--- src/rtl/change_dispenser.sv ---
// change_dispenser: greedy 10/5/1 coin payout FSM with a hopper eject/ack handshake.
// Optional REQ timeout enabled by defining CHANGE_TIMEOUT_EN.
module change_dispenser #(
  parameter int TIMEOUT_CYCLES = 200
) (
  input  logic       clk,
  input  logic       rst,
  input  logic [3:0] change,
  input  logic       change_valid,
  input  logic [2:0] empty,
  input  logic       coin_ack,
  input  logic       clear,
  output logic [2:0] eject,
  output logic       busy,
  output logic       done,
  output logic       fault,
  output logic [3:0] owed,
  output logic       overrun
);
  typedef enum logic [2:0] {IDLE, SELECT, REQ, RELEASE, DONE, FAULT} state_t;
  state_t state, state_d;
  logic [3:0] rem, rem_d, owed_d, coin;
  logic [2:0] eject_d, pick;
  logic busy_d, done_d, fault_d, tmo;
`ifdef CHANGE_TIMEOUT_EN
  logic [7:0] cnt, cnt_d;
  assign tmo = cnt == 8'(TIMEOUT_CYCLES - 1);
`else
  assign tmo = 1'b0;
`endif
  // The held eject bit identifies the coin being paid out.
  assign coin = eject[2] ? 4'd10 : eject[1] ? 4'd5 : 4'd1;
  assign pick = (rem >= 4'd10 && !empty[2]) ? 3'b100 :
                (rem >= 4'd5 && !empty[1])  ? 3'b010 :
                (rem != 4'd0 && !empty[0])  ? 3'b001 : 3'b000;
  always_comb begin
    state_d = state;
    rem_d = rem;
    eject_d = 3'b000;
`ifdef CHANGE_TIMEOUT_EN
    cnt_d = 8'd0;
`endif
    case (state)
      IDLE: if (change_valid) begin
        state_d = (change != 4'd0) ? SELECT : DONE;
        rem_d = change;
      end
      SELECT: begin
        state_d = (rem == 4'd0) ? DONE : (pick != 3'b000) ? REQ : FAULT;
        eject_d = pick;
      end
      REQ: if (coin_ack) begin
        rem_d = rem - coin;
        state_d = RELEASE;
      end else if (tmo) begin
        state_d = FAULT;
      end else begin
        eject_d = eject;
`ifdef CHANGE_TIMEOUT_EN
        cnt_d = cnt + 8'd1;
`endif
      end
      RELEASE: if (!coin_ack) state_d = SELECT;
      DONE: state_d = IDLE;
      FAULT: if (clear) begin
        state_d = IDLE;
        rem_d = 4'd0;
      end
      default: state_d = IDLE;
    endcase
    busy_d = state_d inside {SELECT, REQ, RELEASE};
    done_d = state_d == DONE;
    fault_d = state_d == FAULT;
    owed_d = fault_d ? rem_d : 4'd0;
  end
  always_ff @(posedge clk or negedge rst) begin
    if (!rst) begin
      state <= IDLE;
      rem <= 4'd0;
      eject <= 3'b000;
      busy <= 1'b0;
      done <= 1'b0;
      fault <= 1'b0;
      owed <= 4'd0;
      overrun <= 1'b0;
`ifdef CHANGE_TIMEOUT_EN
      cnt <= 8'd0;
`endif
    end else begin
      state <= state_d;
      rem <= rem_d;
      eject <= eject_d;
      busy <= busy_d;
      done <= done_d;
      fault <= fault_d;
      owed <= owed_d;
      overrun <= overrun | (change_valid && state != IDLE);
`ifdef CHANGE_TIMEOUT_EN
      cnt <= cnt_d;
`endif
    end
  end
endmodule

--- config.mk ---
export PLATFORM = ihp-sg13g2
export DESIGN_NAME = change_dispenser
export DESIGN_NICKNAME = d
export VERILOG_FILES = /design/src/rtl/change_dispenser.sv
export SDC_FILE = /design/constraint.sdc
export NUM_CORES = 1
export LEC_CHECK = 0
export ABC_AREA = 1
export BUFFER_PORTS_ARGS = -buffer_cell sg13g2_buf_4
export CAP_MARGIN = 20
export CORE_MARGIN = 18
export CORE_UTILIZATION = 25
export DETAILED_ROUTE_END_ITERATION = 8
export PLACE_DENSITY = 0.44
export SYNTH_ARGS = -nofsm -noshare
export SYNTH_HDL_FRONTEND = slang
export SYNTH_SLANG_ARGS = --single-unit
--- constraint.sdc ---
create_clock -name clk -period 2 [get_ports clk]
set_input_delay 0.4 -clock clk [delete_from_list [all_inputs] [get_ports clk]]
set_output_delay 0.4 -clock clk [all_outputs]
set_load 0.01 [all_outputs]
# Yosys cells after proc, flatten, opt, wreduce, memory -nomap -nowiden
# Cells that the tools add are included.
# totals
elab_cells,56
in_bits,12
regBits,18
# classes
mux,20
n_reduce_logical,14
n_addsub,1
bitwise_logic,1
order_cmp,2
n_eq_ne,10
# ops
operator,count
3-bit two-way mux,10
4-bit two-way mux,5
3-bit one-hot mux with 5 select lines,1
3-bit by 2-bit equality test with 1-bit output (second input constant),4
4-bit one-hot mux with 3 select lines,1
3-bit equality test (second input constant),3
3-bit nonzero test,3
4-bit nonzero test,2
3-bit by 1-bit equality test with 1-bit output (second input constant),2
3-bit one-hot mux with 2 select lines,1
4-bit by 3-bit >= comparator with 1-bit output (second input constant),1
4-bit >= comparator (second input constant),1
1-bit logical AND,4
4-bit logical NOT,1
4-bit subtractor,1
1-bit logical NOT,3
3-bit logical NOT,1
2-bit two-way mux,1
2-bit inequality test (second input constant),1
1-bit two-way mux,1
1-bit bitwise OR,1

# Depth between registers and ports, before layout
# logic_depth
word_depth,11
ltp_mapped,9
depth_no_buf,9

# Worst setup path before layout
# Ideal clock, no wire load.
# synth_timing
path_kind,input-to-reg
start,input change[0]
end,register owed[3]
cell_stages,7
arrival_ps,954
path_slack_ps,922
path_buffers,0
cell_sequence,nand2b_1 nor4_1 o21ai_1 nor2_1 nand2_2 nand2_2 a21oi_2
# synth_between
elab_chain_len,6
# synth_lines
item,line_no,text
"start, declared",8,"input logic [3:0] change,"
4-bit nonzero test,45,state_d = (change != 4'd0) ? SELECT : DONE;
3-bit two-way mux,45,
3-bit two-way mux,44,IDLE: if (change_valid) begin
3-bit one-hot mux with 5 select lines,43,case (state)
net state_d[0],21,"state_t state, state_d;"
3-bit equality test,73,fault_d = state_d == FAULT;
4-bit two-way mux,74,owed_d = fault_d ? rem_d : 4'd0;
net owed_d[3],22,"logic [3:0] rem, rem_d, owed_d, coin;"
"end signal, assigned",96,owed <= owed_d;
"end, declared",17,"output logic [3:0] owed,"
# The timed path passes the listed nets, and every way through them passes these cells.
# A chain may end at the register's enable or synchronous reset.

# Worst setup path after layout
# layout_timing
start,register state[2]
end,register owed[0]
# layout_between
elab_cells_between_ends,13
classes_between,eq/ne: 5; mux: 7; reduce/logical: 1
# layout_rtl
item,line_no,text
"start, declared",21,
"start signal, assigned",90,state <= state_d;
3-bit equality test (tied with other cells),43,
4-bit one-hot mux with 3 select lines (*),43,
net rem_d[0],22,
4-bit two-way mux (*),74,
net owed_d[0],22,
# Mark *: on every way through the listed nets, which the timed path passes. The rest lies on a longest branch.

==> results.ini <==
[status]
outcome = completed

[floorplan]
initial_utilization_pct = 26.1
die_area_um2 = 14100
rows = 21
coreArea_um2 = 6520
n_tap_cell = 0
die_x_um = 119
ios = 23
die_h_um = 119

[placement]
port_buffers = 22
dp_hpwl_mm = 2.86
routabilityCongestion = 0.477

[setup_path]
r2r-end = owed[0]$_DFF_PN0_
endpoint_kind = flip-flop
crit_required_ns = 2.06
crit_buf_inv = 3
r2r_cells = 9
cpMostUsedCell = nor2_2
rrSetupSlack_ns = 0.87
crit_family = simple AND/OR/NAND/NOR gates
cp_slowest_stage_delay_ns = 0.22
startpoint_type = flip-flop
critPathArrivalTime_ns = 1.19
path_class = reg -> reg
worst_path_max_delay_cell = dfrbpq_1
cp_max_fo = 4
path_cells = nor2_2 > inv_4 > nor2_2 > inv_1 > nor2_2 > inv_1 > a21oi_1 > nand3b_1 > nor2b_1
cp-endpoint = owed[0]$_DFF_PN0_
crit_path_start = state[2]$_DFF_PN0_
reg2reg_from = state[2]$_DFF_PN0_
crit_cells = 9

[logic_synthesis]
synth_mux_area_share_pct = 0
yosysUniqueCellTypes = 22
synth_xor_area_share_pct = 0
ys_ff_latch = 18
syn-instance-count = 113
syn_nets = 125
yosysWarnings = 1
synthSimpleGateAreaFrac_pct = 29.5
ys_seq_area_share_pct = 51.8
synth_comb_area_leader = simple AND/OR/NAND/NOR gates
netlist_area_um2 = 1700
synth_compound_area_share_pct = 11.9
avgSynthCellArea_um2 = 15.1

[power]
power_mw = 1.38
power_frac_comb_pct = 35.4
sw_frac_of_total_pct = 31.0
p_int_mw = 0.951
powerDensity_nw_per_um2 = 650
power_leakage_nw = 282
peakVddDrop_mv = 3.70
switchingPower_mw = 0.427
seq_power_share_pct = 51.5
clock_power_share_pct = 13.1

[detailed_routing]
route.detailed.drc = 0
postRouteAntennaNets = 0
via_per_inst = 5.51
drt_pass1_iterations = 4
wire_per_inst_um = 24.0
routed-wl-metal4_um = 47
wl_metal3_mm = 1.59
vias = 794
wl_metal2_mm = 1.82
wl_mm = 3.46
drt-initial-drc-count = 41

[global_route]
grt_pass1_wl_mm = 5.55
overflow = 0
grt_pass1_vias = 884
grt_max_degree = 9
gr-usage-all-layers_pct = 3.73
antenna_found_initial = 0

[clock_network]
clockBufferDepth = 2
postCtsHoldBufs = 0
numCtsBuffers = 5
cts_tree = done
h-tree-depth = 2
cts.sinks = 18
ctsResizeCount = 0
insertion_delay_ns = 0.19
cts_root_buf = buf_4
clkTransAtPathRegs_ns = 0.04
postCtsSetupBuffers = 0

[sta]
rsz0062_at_grt = false
setup_tns_ns = 0
finalHoldViolCount = 0
whs_ns = 0.287
period_needed_ns = 1.13
final-max-slew-violation-count = 0
tightest_slew_ns = 0.239
max_freq_mhz = 885
fin_skew_ns = 0.00418
drv_fanout = 0
fin_crit_sh_pct = 56.5
setup_viol = 0
slew_headroom_pct = 90.5

[cells_and_area]
finish.utilization_pct = 32.6
nFillCells = 452
final_nets = 156
drive_gt1_share_pct = 27.8
antenna_cells = 0
syn_to_final_growth_pct = 24.5

[min_path]
hold_class = reg -> reg

[job]
maxCapViolCount = 0

## synthesized netlist by cell type
| cell type | number | share of area (%) |
|---|---|---|
| nand3b_1 | 2 | 1.5 |
| inv_2 | 1 | 0.43 |
| nand3_1 | 9 | 4.8 |
| nand2b_1 | 5 | 2.7 |
| o21ai_1 | 10 | 5.3 |
| nor2b_1 | 4 | 2.1 |
| nor2_1 | 7 | 3.0 |
| nor3_2 | 2 | 1.9 |
| nor4_1 | 1 | 0.64 |
| or2_1 | 1 | 0.53 |
| dfrbpq_1 | 18 | 52 |
| a21oi_1 | 7 | 3.7 |
| inv_4 | 3 | 1.9 |
| nand2_1 | 16 | 6.8 |
| a21o_1 | 1 | 0.75 |
| inv_1 | 14 | 4.5 |
| nand2_2 | 2 | 1.3 |
| a21oi_2 | 1 | 0.85 |
| nor3_1 | 2 | 1.1 |
| nor2_2 | 4 | 2.6 |
| nand4_1 | 1 | 0.64 |
| a22oi_1 | 2 | 1.3 |
## worst min path at each step
stage                 startpoint                end  slack, ns  cells after the start
2_1_floorplan  overrun$_DFF_PN0_  overrun$_DFF_PN0_       0.29                      1
4_1_cts        overrun$_DFF_PN0_  overrun$_DFF_PN0_       0.29                      1
6_report       overrun$_DFF_PN0_  overrun$_DFF_PN0_       0.29                      1
3_3_place_gp   overrun$_DFF_PN0_  overrun$_DFF_PN0_       0.27                      1
5_1_grt        overrun$_DFF_PN0_  overrun$_DFF_PN0_       0.31                      1
3_5_place_dp   overrun$_DFF_PN0_  overrun$_DFF_PN0_       0.28                      1
## power groups by stage
stage	combinational, mW	sequential, mW	clock (mW)
floorplan	0.332	0.710	0
global placement	0.491	0.719	0
detailed placement	0.493	0.717	0
CTS	0.497	0.711	0.188
global route	0.555	0.719	0.205
finish	0.487	0.710	0.181
## cells in the final DEF, fill, tap and decap left out, drive strengths merged, types with 4 or more instances in the layout
master and n:
nand2 18, nand3 9, buf 29, nor2b 4
o21ai 10, nor2 11, nand2b 5, nor3 4
dfrbpq 18, a21oi 8, inv 20
## kinds of logic (layout without fill, tap and decap cells)
kind of cell | after synthesis | in the layout
simple gates | 56 | 56
flops | 18 | 18
compound gates | 21 | 21
buf+inv | 18 | 49
## stage by stage
stage                     cell area (um2)  std cells  setup slack, ns
after floorplan                      1700        113            0.922
after global placement               2040        137            0.665
after detailed placement             2040        137            0.679
after CTS                            2120        144            0.847
after global routing                 2120        144            0.685
final                                2120        144            0.871
## flip-flops by register name, summed over array words and instances, names as in the netlist
| name | flops |
|---|---|
| eject | 3 |
| overrun | 1 |
| state | 3 |
| busy | 1 |
| rem | 4 |
| done | 1 |
| owed | 4 |
| fault | 1 |
## cell type report
type / count / area, um2 / share of cell area (%)
Clock buffer: 5 / 72.6 / 3.42
Inverter: 18 / 116 / 5.47
Timing Repair Buffer: 24 / 334 / 15.7
Sequential cell: 18 / 882 / 41.6
Multi-Input combinational cell: 77 / 706 / 33.3
Clock inverter: 2 / 10.9 / 0.513
## routing by layer
| layer | track usage (%) | share of wire, % | vias up |
|---|---|---|---|
| Metal2 | 8.57 | 53 | 341 |
| Metal3 | 6.48 | 46 | 6 |
| Metal1 | - | - | 447 |
| Metal4 | 0.136 | 1.4 | 0 |
| Metal5 | 0 | 0 | - |
Power figures use the tool's default switching activity.
